### src/rtl/chg_pkg.sv
// rtl/chg_pkg.sv - charging result field widths, policy encodings, entry struct and helpers
package chg_pkg;

  localparam int CHG_ID_W     = 96;
  localparam int CHG_LEN_W    = 16;
  localparam int CHG_POL_W    = 3;
  localparam int CHG_REP_W    = 22;
  localparam int CHG_CNT_ID_W = 14;
  localparam int CHG_THR_W    = 6;
  localparam int CHG_RESULT_W = 139;

  localparam logic [CHG_POL_W-1:0] CHG_POL_DROP = 3'd1;
  localparam logic [CHG_POL_W-1:0] CHG_POL_HOST = 3'd2;
  localparam logic [CHG_POL_W-1:0] CHG_POL_FWD  = 3'd4;

  typedef struct packed {
    logic [CHG_REP_W-CHG_THR_W-CHG_CNT_ID_W-1:0] rsvd;
    logic [CHG_THR_W-1:0]                        thr_en;
    logic [CHG_CNT_ID_W-1:0]                     cnt_id;
  } chg_report_t;

  typedef struct packed {
    logic [CHG_ID_W-1:0]  pkt_id;
    logic [CHG_LEN_W-1:0] pkt_len;
    logic [CHG_POL_W-1:0] cnt_policy;
    chg_report_t          cnt_report;
    logic                 ul;
    logic                 cnt_en;
  } chg_result_t;

  function automatic logic [31:0] chg_sat_inc(input logic [31:0] v);
    return (v == 32'hFFFF_FFFF) ? v : v + 32'd1;
  endfunction

endpackage

### src/rtl/chg_fifo_mem.sv
// rtl/chg_fifo_mem.sv - DEPTH x 139 result storage, synchronous write, asynchronous read
module chg_fifo_mem
  import chg_pkg::*;
#(
  parameter int DEPTH = 16,
  parameter int AW    = $clog2(DEPTH)
) (
  input  logic                    asclk,
  input  logic                    wr_en,
  input  logic [AW-1:0]           wr_addr,
  input  logic [CHG_RESULT_W-1:0] wr_data,
  input  logic [AW-1:0]           rd_addr,
  output logic [CHG_RESULT_W-1:0] rd_data
);

  logic [CHG_RESULT_W-1:0] mem [DEPTH];

  always_ff @(posedge asclk) begin
    if (wr_en) begin
      mem[wr_addr] <= wr_data;
    end
  end

  assign rd_data = mem[rd_addr];

endmodule

### src/rtl/charging_result_fifo.sv
// rtl/charging_result_fifo.sv - FWFT elastic buffer for charging results
// Statistics counters are built only when CHG_RESULT_FIFO_STATS_EN is defined.
module charging_result_fifo
  import chg_pkg::*;
#(
  parameter int DEPTH = 16,
  parameter int AW    = $clog2(DEPTH)
) (
  input  logic                 asclk,
  input  logic                 aresetn,
  input  logic [CHG_ID_W-1:0]  in_pkt_id,
  input  logic [CHG_LEN_W-1:0] in_pkt_len,
  input  logic [CHG_POL_W-1:0] in_cnt_policy,
  input  logic [CHG_REP_W-1:0] in_cnt_report,
  input  logic                 in_ul,
  input  logic                 in_cnt_en,
  input  logic                 in_vld,
  output logic                 in_rdy,
  output logic [CHG_ID_W-1:0]  out_pkt_id,
  output logic [CHG_LEN_W-1:0] out_pkt_len,
  output logic [CHG_POL_W-1:0] out_cnt_policy,
  output logic [CHG_REP_W-1:0] out_cnt_report,
  output logic                 out_ul,
  output logic                 out_cnt_en,
  output logic                 out_vld,
  input  logic                 out_rdy,
  output logic [AW:0]          level,
  output logic [31:0]          stall_count,
  output logic [AW:0]          peak_level,
  output logic [31:0]          drop_pkts,
  output logic [31:0]          host_pkts,
  output logic [31:0]          fwd_pkts,
  output logic                 policy_err
);

  logic [AW:0]             wr_ptr, rd_ptr, wr_ptr_nxt, rd_ptr_nxt;
  logic [AW:0]             level_q;
  logic                    in_rdy_q;
  logic                    push, pop, empty, full_nxt;
  chg_result_t             wr_entry, rd_entry;
  logic [CHG_RESULT_W-1:0] rd_bits;

  assign empty   = (wr_ptr == rd_ptr);
  assign out_vld = !empty;
  assign in_rdy  = in_rdy_q;
  assign level   = level_q;
  assign push    = in_vld && in_rdy_q;
  assign pop     = out_vld && out_rdy;

  assign wr_ptr_nxt = wr_ptr + {{AW{1'b0}}, push};
  assign rd_ptr_nxt = rd_ptr + {{AW{1'b0}}, pop};
  // in_rdy is registered from next-state fullness so out_rdy never reaches it combinationally
  assign full_nxt   = (wr_ptr_nxt[AW-1:0] == rd_ptr_nxt[AW-1:0]) &&
                      (wr_ptr_nxt[AW] != rd_ptr_nxt[AW]);

  always_ff @(posedge asclk) begin
    if (!aresetn) begin
      wr_ptr   <= '0;
      rd_ptr   <= '0;
      in_rdy_q <= 1'b0;
      level_q  <= '0;
    end else begin
      wr_ptr   <= wr_ptr_nxt;
      rd_ptr   <= rd_ptr_nxt;
      in_rdy_q <= !full_nxt;
      if (push && !pop) begin
        level_q <= level_q + {{AW{1'b0}}, 1'b1};
      end else if (pop && !push) begin
        level_q <= level_q - {{AW{1'b0}}, 1'b1};
      end
    end
  end

  assign wr_entry.pkt_id     = in_pkt_id;
  assign wr_entry.pkt_len    = in_pkt_len;
  assign wr_entry.cnt_policy = in_cnt_policy;
  assign wr_entry.cnt_report = chg_report_t'(in_cnt_report);
  assign wr_entry.ul         = in_ul;
  assign wr_entry.cnt_en     = in_cnt_en;

  chg_fifo_mem #(
    .DEPTH (DEPTH),
    .AW    (AW)
  ) u_mem (
    .asclk   (asclk),
    .wr_en   (push),
    .wr_addr (wr_ptr[AW-1:0]),
    .wr_data (wr_entry),
    .rd_addr (rd_ptr[AW-1:0]),
    .rd_data (rd_bits)
  );

  assign rd_entry       = chg_result_t'(rd_bits);
  assign out_pkt_id     = rd_entry.pkt_id;
  assign out_pkt_len    = rd_entry.pkt_len;
  assign out_cnt_policy = rd_entry.cnt_policy;
  assign out_cnt_report = rd_entry.cnt_report;
  assign out_ul         = rd_entry.ul;
  assign out_cnt_en     = rd_entry.cnt_en;

`ifdef CHG_RESULT_FIFO_STATS_EN
  logic [31:0] stall_q, drop_q, host_q, fwd_q;
  logic [AW:0] peak_q;
  logic        perr_q;

  always_ff @(posedge asclk) begin
    if (!aresetn) begin
      stall_q <= '0;
      drop_q  <= '0;
      host_q  <= '0;
      fwd_q   <= '0;
      peak_q  <= '0;
      perr_q  <= 1'b0;
    end else begin
      if (in_vld && !in_rdy_q) begin
        stall_q <= chg_sat_inc(stall_q);
      end
      if (level_q > peak_q) begin
        peak_q <= level_q;
      end
      if (push) begin
        case (in_cnt_policy)
          CHG_POL_DROP: drop_q <= chg_sat_inc(drop_q);
          CHG_POL_HOST: host_q <= chg_sat_inc(host_q);
          CHG_POL_FWD:  fwd_q  <= chg_sat_inc(fwd_q);
          default:      perr_q <= 1'b1;
        endcase
      end
    end
  end

  assign stall_count = stall_q;
  assign peak_level  = peak_q;
  assign drop_pkts   = drop_q;
  assign host_pkts   = host_q;
  assign fwd_pkts    = fwd_q;
  assign policy_err  = perr_q;
`else
  assign stall_count = '0;
  assign peak_level  = '0;
  assign drop_pkts   = '0;
  assign host_pkts   = '0;
  assign fwd_pkts    = '0;
  assign policy_err  = 1'b0;
`endif

endmodule

### config.mk
export PLATFORM = asap7
export DESIGN_NAME = charging_result_fifo
export DESIGN_NICKNAME = d
export VERILOG_FILES = /design/src/rtl/chg_pkg.sv /design/src/rtl/chg_fifo_mem.sv /design/src/rtl/charging_result_fifo.sv
export SDC_FILE = /design/constraint.sdc
export NUM_CORES = 2
export LEC_CHECK = 0
export BUFFER_PORTS_ARGS = -buffer_cell BUFx2_ASAP7_75t_R
export CORE_UTILIZATION = 56
export CORNER = WC
export DETAILED_ROUTE_END_ITERATION = 10
export GPL_ROUTABILITY_DRIVEN = 0
export HOLD_SLACK_MARGIN = 3.0
export PLACE_DENSITY = 0.78
export SETUP_SLACK_MARGIN = 2.0
export SYNTH_ARGS = -nofsm -noshare
export SYNTH_HDL_FRONTEND = slang
export SYNTH_SLANG_ARGS = --single-unit
### constraint.sdc
# times in ps, capacitances in fF
create_clock -name asclk -period 580 [get_ports asclk]
set_clock_uncertainty 20 [all_clocks]
set_input_delay 116 -clock asclk [delete_from_list [all_inputs] [get_ports asclk]]
set_output_delay 116 -clock asclk [all_outputs]
set_load 10 [all_outputs]
### asap7_excerpts/config.mk
# Excerpt of asap7/config.mk
# A value set with ?= is a default, which the design's own settings replace.
export DONT_USE_CELLS          = *x1p*_ASAP7* *xp*_ASAP7*
export DONT_USE_CELLS          += SDF* ICG*
export PLACE_DENSITY ?= 0.60
export MIN_ROUTING_LAYER       ?= M2
export MIN_CLK_ROUTING_LAYER   ?= M4
export MAX_ROUTING_LAYER       ?= M7
### asap7_excerpts/tech.lef
# Excerpt of asap7/lef/asap7_tech_1x_201209.lef
LAYER M1
  TYPE ROUTING ;
  DIRECTION VERTICAL ;
  PITCH 0.036 ;
  WIDTH 0.018 ;
END M1
LAYER M2
  TYPE ROUTING ;
  DIRECTION HORIZONTAL ;
  WIDTH 0.018 ;
  PITCH 0.045 0.036 ;
END M2
LAYER M3
  TYPE ROUTING ;
  DIRECTION VERTICAL ;
  PITCH 0.036 ;
  WIDTH 0.018 ;
END M3
LAYER M4
  TYPE ROUTING ;
  DIRECTION HORIZONTAL ;
  PITCH 0.048 ;
  WIDTH 0.024 ;
END M4
LAYER M5
  TYPE ROUTING ;
  DIRECTION VERTICAL ;
  PITCH 0.048 ;
  WIDTH 0.024 ;
END M5
LAYER M6
  TYPE ROUTING ;
  DIRECTION HORIZONTAL ;
  PITCH 0.064 ;
  WIDTH 0.032 ;
END M6
LAYER M7
  TYPE ROUTING ;
  DIRECTION VERTICAL ;
  PITCH 0.064 ;
  WIDTH 0.032 ;
  TYPE ROUTING ;
  DIRECTION VERTICAL ;
END M7
# Excerpt of asap7/lef/asap7sc7p5t_28_R_1x_220121a.lef
SITE asap7sc7p5t
  CLASS CORE ;
  SIZE 0.054 BY 0.270 ;
END asap7sc7p5t
### asap7_excerpts/setRC.tcl
# Excerpt of asap7/setRC.tcl
# Resistance in kohm and capacitance in fF, per um of wire. Final timing uses extracted values instead.
set_layer_rc -layer M2 -resistance 4.62311E-02 -capacitance 1.84542E-01
set_layer_rc -layer M3 -resistance 3.63251E-02 -capacitance 1.53955E-01
set_layer_rc -layer M4 -resistance 2.03083E-02 -capacitance 1.89434E-01
set_layer_rc -layer M5 -resistance 1.93005E-02 -capacitance 1.71593E-01
set_layer_rc -layer M6 -resistance 1.18619E-02 -capacitance 1.76146E-01
set_layer_rc -layer M7 -resistance 1.25311E-02 -capacitance 1.47030E-01
set_wire_rc -signal -resistance 3.23151E-02 -capacitance 1.73323E-01
set_wire_rc -clock -resistance 5.13971E-02 -capacitance 1.44549E-01
### asap7_excerpts/cells.lib
/* An excerpt, not the whole library; the values are those that the flow read. It holds, for a
   selection of cell families, the type with the most instances after synthesis. Some cells of the
   worst setup path after layout are included. Delay tables are given for some arcs of that path.
   All files have the units and conditions of the first. Everything else is left out. */
/* asap7/lib/NLDM/asap7sc7p5t_AO_RVT_SS_nldm_211120.lib.gz */
library (asap7sc7p5t_AO_RVT_SS_nldm_211120) {
  delay_model : table_lookup;
  capacitive_load_unit (1,ff);
  leakage_power_unit : "1pW";
  time_unit : "1ps";
  voltage_unit : "1V";
  input_threshold_pct_fall : 50;
  input_threshold_pct_rise : 50;
  nom_temperature : 100;
  nom_voltage : 0.63;
  output_threshold_pct_fall : 50;
  output_threshold_pct_rise : 50;
  slew_lower_threshold_pct_fall : 10;
  slew_lower_threshold_pct_rise : 10;
  slew_upper_threshold_pct_fall : 90;
  slew_upper_threshold_pct_rise : 90;
  operating_conditions (PVT_0P63V_100C) {
    process : 1;
    temperature : 100;
    voltage : 0.63;
  }
  cell (AO21x1_ASAP7_75t_R) {
    area : 0.08748;
    leakage_power () {
      value : 1595.57;
    }
    pin (Y) {
      direction : output;
      function : "(A1 * A2) + (B)";
    }
    pin (A1) {
      direction : input;
      capacitance : 0.514506;
    }
    pin (A2) {
      direction : input;
      capacitance : 0.528252;
    }
    pin (B) {
      direction : input;
      capacitance : 0.529141;
    }
  }
}
/* asap7/lib/NLDM/asap7sc7p5t_INVBUF_RVT_SS_nldm_220122.lib.gz */
library (asap7sc7p5t_INVBUF_RVT_SS_nldm_211120) {
  lu_table_template (delay_template_7x7_x1) {
    variable_1 : input_net_transition;
    variable_2 : total_output_net_capacitance;
  }
  cell (BUFx12f_ASAP7_75t_R) {
    area : 0.26244;
    pin (Y) {
      direction : output;
      function : "A";
      timing () {
        related_pin : "A";
        timing_sense : positive_unate;
        timing_type : combinational;
        cell_fall (delay_template_7x7_x1) {
          index_1 ("5, 10, 20, 40, 80, 160, 320");
          index_2 ("5.76, 11.52, 23.04, 46.08, 92.16, 184.32, 368.64");
          values ( \
            "23.6918, 27.183, 32.9669, 43.2012, 62.624, 100.929, 177.244", \
            "25.4986, 28.969, 34.8363, 45.0602, 64.4995, 102.77, 179.099", \
            "29.0593, 32.5401, 38.3437, 48.5893, 68.0338, 106.332, 182.655", \
            "35.9052, 39.4659, 45.3064, 55.5714, 74.96, 113.255, 189.539", \
            "45.8674, 49.6192, 55.7432, 66.1975, 85.6424, 123.823, 200.111", \
            "59.0847, 63.2252, 69.7302, 80.5908, 100.303, 138.447, 214.637", \
            "76.0352, 80.6907, 87.8992, 99.342, 119.361, 157.613, 233.772" \
          );
        }
      }
    }
    pin (A) {
      direction : input;
      capacitance : 2.17579;
    }
  }
  cell (BUFx2_ASAP7_75t_R) {
    area : 0.0729;
    leakage_power () {
      value : 1885.9;
    }
    pin (Y) {
      direction : output;
      function : "A";
    }
    pin (A) {
      direction : input;
      capacitance : 0.5065;
    }
  }
}
/* asap7/lib/NLDM/asap7sc7p5t_OA_RVT_SS_nldm_211120.lib.gz */
library (asap7sc7p5t_OA_RVT_SS_nldm_211120) {
  lu_table_template (delay_template_7x7_x1) {
    variable_1 : input_net_transition;
    variable_2 : total_output_net_capacitance;
  }
  cell (OA21x2_ASAP7_75t_R) {
    area : 0.10206;
    pin (Y) {
      direction : output;
      function : "(A1 * B) + (A2 * B)";
      timing () {
        related_pin : "A2";
        timing_sense : positive_unate;
        timing_type : combinational;
        cell_fall (delay_template_7x7_x1) {
          index_1 ("5, 10, 20, 40, 80, 160, 320");
          index_2 ("1.44, 2.88, 5.76, 11.52, 23.04, 46.08, 92.16");
          values ( \
            "36.3542, 41.6425, 50.3107, 65.4492, 93.8916, 149.887, 261.491", \
            "37.5115, 42.8057, 51.4947, 66.6282, 95.089, 151.069, 262.691", \
            "40.2472, 45.5464, 54.2292, 69.3836, 97.8438, 153.856, 265.462", \
            "46.4492, 51.7218, 60.1648, 75.3019, 103.77, 159.76, 271.35", \
            "56.8295, 62.3002, 71.2346, 86.4536, 114.849, 170.728, 282.341", \
            "70.5312, 76.339, 85.5369, 101.148, 129.934, 185.633, 297.183", \
            "88.6394, 95.0506, 104.884, 120.912, 149.792, 206.081, 318.103" \
          );
        }
      }
    }
    pin (A1) {
      direction : input;
      capacitance : 0.513005;
    }
    pin (A2) {
      direction : input;
      capacitance : 0.542924;
    }
    pin (B) {
      direction : input;
      capacitance : 0.531608;
    }
  }
}
/* asap7/lib/NLDM/asap7sc7p5t_SEQ_RVT_SS_nldm_220123.lib */
library (asap7sc7p5t_SEQ_RVT_SS_nldm_220123) {
  cell (DFFHQNx1_ASAP7_75t_R) {
    area : 0.2916;
    leakage_power () {
      value : 3148.24;
    }
    pin (QN) {
      direction : output;
      function : "IQN";
    }
    pin (CLK) {
      direction : input;
      capacitance : 0.446638;
    }
    pin (D) {
      direction : input;
      capacitance : 0.524726;
    }
    ff (IQN,IQNN) {
      clocked_on : "CLK";
      next_state : "!D";
    }
  }
}
/* asap7/lib/NLDM/asap7sc7p5t_SIMPLE_RVT_SS_nldm_211120.lib.gz */
library (asap7sc7p5t_SIMPLE_RVT_SS_nldm_211120) {
  cell (NOR2x1_ASAP7_75t_R) {
    area : 0.08748;
    leakage_power () {
      value : 1352.53;
    }
    pin (Y) {
      direction : output;
      function : "(!A * !B)";
    }
    pin (A) {
      direction : input;
      capacitance : 0.940205;
    }
    pin (B) {
      direction : input;
      capacitance : 0.955654;
    }
  }
}
Yosys cells after proc, flatten, opt, wreduce, memory -nomap -nowiden
Memory sizes are Yosys's and may differ from the RTL's. A register that Yosys moved wholly into a read port is not among the register bits.
Cells that the tools add are included.
Operators by class
  mux-type cells: 5
  add/sub/neg operators: 4
  eq/ne operators: 3
  reduce and logical (&&, ||, !) cells: 10
Operators with widths (number)
  $add A5 B1 Y5: 2
  $mux W5: 2
  $add A5 B1 Y5 const B: 1
  $eq A5 B5 Y1: 1
  $logic_and A1 B1 Y1: 5
  $sub A5 B1 Y5 const B: 1
  $eq A4 B4 Y1: 1
  $logic_not A1 Y1: 4
  $mux W4: 1
  $mux W1: 2
  $reduce_bool A2 Y1: 1
  $ne A1 B1 Y1: 1
Word-level totals
  input port bits: 143
  output and inout port bits: 280
  bits in writable memories: 2224
  memories kept: 1
  bits in registers: 16
  word-level logic and storage cells: 27
Memory list
  u_mem.mem: words 16, bits a word 139, read ports 1, clocked after memory_dff 1, wr ports 1, line chg_fifo_mem.sv:16  | logic [CHG_RESULT_W-1:0] mem [DEPTH];

Longest topological paths before layout
  depth after elaboration: 7
  mapped depth: 14
  gate-level depth less buffers: 12

Hierarchy
From an unflattened synthesis, not the netlist that was laid out.
Second synthesis, totals
  cells, all modules: 11590
  area, all modules: 1478.048 um^2
By module, submodules not included
  chg_fifo_mem: seq. area each 648.518 um^2, area an instance 1452.897 um^2, instances 1, cells each 11336
  charging_result_fifo: seq. area each 4.666 um^2, area an instance 25.150 um^2, instances 1, cells each 254

Worst setup path after synthesis
OpenSTA, ideal clock, no wires.
  path kind: reg-to-reg
  from: reg wr_ptr[2]
  to: reg level_q[3], in the netlist level[3]
  clock period less this slack: 636.7 ps
  setup time: 28.1 ps
  required time: 531.9 ps
  cell stages (with the launch flop): 15
  data arrival time: 588.6 ps
  buffers on the path: 2
  path slack: -56.7 ps
  cells stage by stage: DFFHQNx1 -> BUFx6f -> XNOR2x2 -> NAND3x1 -> OA21x2 -> BUFx6f -> NOR2x1 -> INVx1 -> FAx1 -> FAx1 -> NAND2x1 -> NOR2x1 -> AO21x1 -> XNOR2x2 -> AND2x2
On the way
  longest elaborated chain between the ends: 6
  elaborated cells on any way between the ends: 8
  those cells by class: eq/ne (1); mux (1); reduce/logical (6)
RTL lines
  start: declaration: line charging_result_fifo.sv:36  | logic [AW:0] wr_ptr, rd_ptr, wr_ptr_nxt, rd_ptr_nxt;
  start signal: assignment: line charging_result_fifo.sv:63  | wr_ptr <= wr_ptr_nxt;
  $eq A5 B5 Y1 *: line charging_result_fifo.sv:43  | assign empty = (wr_ptr == rd_ptr);
  $logic_not A1 Y1 *: line charging_result_fifo.sv:44  | assign out_vld = !empty;
  $logic_and A1 B1 Y1 *: line charging_result_fifo.sv:48  | assign pop = out_vld && out_rdy;
  $logic_not A1 Y1: line charging_result_fifo.sv:66  | if (push && !pop) begin
  $logic_and A1 B1 Y1: line charging_result_fifo.sv:66
  $mux W5 / $reduce_bool A2 Y1 (equally long branches)
  end signal: assignment: line charging_result_fifo.sv:67  | level_q <= level_q + {{AW{1'b0}}, 1'b1};
  end signal: assignment: line charging_result_fifo.sv:69  | level_q <= level_q - {{AW{1'b0}}, 1'b1};
  end: declaration: line charging_result_fifo.sv:37  | logic [AW:0] level_q;
Mark *: on every way between the ends. The rest lies on a longest branch, timed or not.
A chain may end at the register's enable or synchronous reset.

Cells and area after synthesis, for the excerpt's cell types
Instances and area
  AO21x1: number 2744, area 240.045 um^2
  DFFHQNx1: number 2240, area 653.184 um^2
  NOR2x1: number 2232, area 195.255 um^2
  BUFx2: number 932, area 67.943 um^2
  OA21x2: number 124, area 12.655 um^2
  BUFx12f: number 10, area 2.624 um^2
  types not in the excerpt (32): number 3861, area 337.060 um^2
  all cells: number 12143, area 1508.768 um^2

Cell delays on the worst setup path of the routed design
With extracted wires. A load is pins plus wire; the timer also models wire resistance, so a delay can differ from the table's value at that load.
Launch
  path kind: reg-to-output
  clock arrival at the launching flip-flop: 147.0 ps
Arcs
  DFFHQNx3: arc CLK -> QN, transitions rise -> fall, input wire delay 0.0 ps, slew at the input 21.4 ps, output load 6.85 fF, cell delay 131.0 ps, arrival at the output 277.9 ps
  BUFx12f: arc A -> Y, transitions fall -> fall, input wire delay 0.3 ps, slew at the input 68.8 ps, output load 23.06 fF, cell delay 48.0 ps, arrival at the output 326.2 ps
  BUFx10: arc A -> Y, transitions fall -> fall, input wire delay 9.9 ps, slew at the input 45.2 ps, output load 26.94 fF, cell delay 56.7 ps, arrival at the output 392.8 ps
  BUFx2: arc A -> Y, transitions fall -> fall, input wire delay 10.7 ps, slew at the input 53.5 ps, output load 4.16 fF, cell delay 51.9 ps, arrival at the output 455.4 ps
  OA211x2: arc C -> Y, transitions fall -> fall, input wire delay 0.3 ps, slew at the input 29.8 ps, output load 0.60 fF, cell delay 60.2 ps, arrival at the output 515.9 ps
  OA21x2: arc A2 -> Y, transitions fall -> fall, input wire delay 0.0 ps, slew at the input 20.0 ps, output load 0.60 fF, cell delay 37.1 ps, arrival at the output 553.1 ps
  OR3x2: arc A -> Y, transitions fall -> fall, input wire delay 0.0 ps, slew at the input 13.5 ps, output load 2.76 fF, cell delay 58.2 ps, arrival at the output 611.3 ps
  BUFx3: arc A -> Y, transitions fall -> fall, input wire delay 1.1 ps, slew at the input 30.7 ps, output load 10.36 fF, cell delay 50.0 ps, arrival at the output 662.4 ps
End of the path
  data arrival time: 663.9 ps
  required time: 444.0 ps
  path slack: -219.9 ps

==> impl_metrics.toml <==
[outcome]
status = "complete, but fails checks"
failed_checks = "setup timing"

[clock_network]
cts_max_path_buffers = 3
clkLatencyLatePin_ps = 153
cts_root_buf = "BUFx16f"
cts_made_buffers = 118
h-tree-depth = 3
cts_tree = "built"
clock-sinks = 2240
path_clk_slew_ps = 24

[detailed_routing]
drt-initial-drc-count = 2663
wl_per_cell_um = 2.594
routed_wirelength_mm = 33.67
vias_per_cell = 7.988
route.m3.wl_mm = 16.77
first_pass_iters = 4
route.m4.wl_mm = 4.026
drc = 0
via_count = 103700
ant_nets = 0
wl_m2_mm = 12.12

[power]
p_leak_nw = 21640
peakVddDrop_uv = 4027
p_total_mw = 9.898
power_density_nw_per_um2 = 6074

[synth]
synthTopCellsByArea = "DFFHQNx1 43%, AO21x1 16%, NOR2x1 13%"
yosysSeqAreaShare_pct = 43.29
netlist_area_um2 = 1509
async_flop_share_pct = 0
syn-instance-count = 12140
yosysTopAreaCell = "DFFHQNx1"
syn_avg_cell_area_um2 = 0.1243
synth_flop_cell = "DFFHQNx1"
synth_top_area_share_pct = 43.29
ys_warn_count = 1
synth-seq-cells = 2240
ys_types = 38

[grt]
grt_pass1_wl_mm = 50.79
grt_overflow = 0
grt_usage_pct = 13.40
grt_pass1_vias = 93800
grt_max_degree = 48

[finish]
area_growth_pct = 8.009
layout_commonest_cell = "AO21x1"
num_antenna_cells = 0
final_area_um2 = 1630
drive_gt1_share_pct = 22.70
final_cell_mix = "2,656 x AO21x1, 2,236 x DFFHQNx1, 2,229 x NOR2x1, 900 x OA211x2"
nets = 12450
post-route-util_pct = 60.96

[hold_path]
holdPathStages = 3
min_path_type = "in2reg"
worstHoldEndpoint = "u_mem.mem[4][33]$_DFFE_PP_"
hp-start = "in_pkt_len[6]"

[critical_path]
end_kind = "output pin"
r2r_slack_ps = -109
crit_family = "buffers and inverters"
crit_chain = "BUFx12f > BUFx10 > BUFx2 > OA211x2 > OA21x2 > OR3x2 > BUFx3"
critPathMaxStageDelay_ps = 131
start_kind = "flop"
rr_worst_depth = 14
crit_required_ps = 444
critPathSlowestCell = "DFFHQNx3"
crit_arrival_ps = 664
reg2reg_to = "level[3]$_SDFFE_PN0P_"
path_buf_inv = 4
critPathKind = "reg2out"
r2r_start = "rd_ptr[1]$_SDFF_PN0_"
path_max_fanout = 32

[sta]
max_slew_margin_pct = 39.54
post-route-period-util_pct = 137.9
finalHoldViolCount = 0
worst_slew_pin_slew_ps = 193.5
worst_slack_ps = -219.9
max_freq_mhz = 1250
fin_tns_setup_ps = -28606
slew_viol_final = 0
fin_crit_ps = 799.9
fin_hold_ws_ps = 31.31
setup_viol = 143
rsz0062_at_grt = "true"

[placement]
dp_hpwl_mm = 22.13
place_area_um2 = 1532
io_buffers = 288

[floorplan]
placement_rows = 191
die_y_um = 53.91
dieArea_um2 = 2906
start_util_pct = 56.44
die_w_um = 53.91
ios = 423
coreArea_um2 = 2673

[run]
cap_violations = 0
==> report_power, final <==
group | switching [mW] | total [mW] | internal (mW)
logic | 1.12 | 2.29 | 1.16
clock network | 1.28 | 3.22 | 1.94
registers | 0.250 | 4.38 | 4.13
==> synth_stat cells (all sizes together) (6+ instances only) <==
| cell | instances |
|---|---|
| AND2 | 144 |
| AND3 | 139 |
| AO21 | 2745 |
| AO221 | 6 |
| AO32 | 6 |
| AOI21 | 26 |
| BUF | 1237 |
| DFFHQN | 2240 |
| INV | 889 |
| NAND2 | 883 |
| NOR2 | 2234 |
| OA21 | 124 |
| OA211 | 900 |
| OAI21 | 125 |
| OR2 | 141 |
| OR3 | 269 |
| XNOR2 | 19 |
==> what timing repair did <==
| item | in CTS | in global routing |
|---|---|---|
| gates resized for setup | 278 | 227 |
| setup endpoints to repair | 143 | 211 |
| gates cloned | 2 | 1 |
| hold endpoints to repair | 2219 | 0 |
| hold buffers | 144 | 0 |
| pin swaps | 3 | 29 |
| setup buffers | 2 | 6 |
==> routing by layer <==
| metal | track usage (%) | vias up | share of wire (%) |
|---|---|---|---|
| M5 | 2.133 | 0 | 2.3 |
| M4 | 2.403 | 603 | 12 |
| M6 | 0 | 0 | 0 |
| M2 | 31.85 | 56810 | 36 |
| M1 | - | 39870 | - |
| M7 | 0 | - | 0 |
| M3 | 28.55 | 6418 | 50 |
==> sequential cells by signal, summed over array words and instances, names as in the netlist <==
register	count
wr_ptr	5
rd_ptr	5
in_rdy	1
u_mem.mem	2224
level	5
==> area by class of cell <==
class,instances,area [um^2]
well taps,575,16.77
fillers,12860,1044
repair buffers,1150,128.6
tie cells,134,5.861
flip-flops and latches,2240,653.3
clock buffers,182,63.39
inverters,889,39.29
multi-input cells,7776,717.8
clock inverters,37,4.636
==> kinds of logic (layout without fill, tap and decap cells) <==
| logic type | Yosys count | in the layout | synth area share, % |
|---|---|---|---|
| compound gates | 3933 | 3933 | 25.00 |
| xor+xnor | 22 | 22 | 0.2387 |
| fa+ha+maj | 2 | 2 | 0.02706 |
| buf+inv | 2126 | 2258 | 9.249 |
| flops | 2240 | 2240 | 43.29 |
| other cells | 1 | 134 | 0.002899 |
| simple gates | 3819 | 3819 | 22.19 |
==> worst reg2reg max path, delay by kind of cell (launching register included) <==
family          cells  stage delay (ps)
compound gates      2               76
xor+xnor            2              101
fa+ha+maj           2              117
buf+inv             4              141
flops               1              131
simple gates        4               91
==> per-stage QoR <==
stage	cells	setup WS (ps)
4_1_cts	12980	-242.1
6_report	12980	-219.9
3_3_place_gp	12610	-92.58
2_1_floorplan	12280	-25.23
3_5_place_dp	12610	-88.92
5_1_grt	12980	-243.3
==> worst max-delay path by stage <==
stage,end,startpoint,cells past startpoint,slack (ps)
floorplan,level[3]$_SDFFE_PN0P_,wr_ptr[2]$_SDFF_PN0_,14,-25
global placement,out_pkt_id[34],rd_ptr[1]$_SDFF_PN0_,9,-93
detailed placement,out_pkt_id[34],rd_ptr[1]$_SDFF_PN0_,9,-89
CTS,out_pkt_id[32],rd_ptr[1]$_SDFF_PN0_,8,-242
global route,out_pkt_id[1],rd_ptr[1]$_SDFF_PN0_,8,-243
finish,out_pkt_id[8],rd_ptr[1]$_SDFF_PN0_,7,-220
No activity file was read; power rests on OpenSTA's default activity.
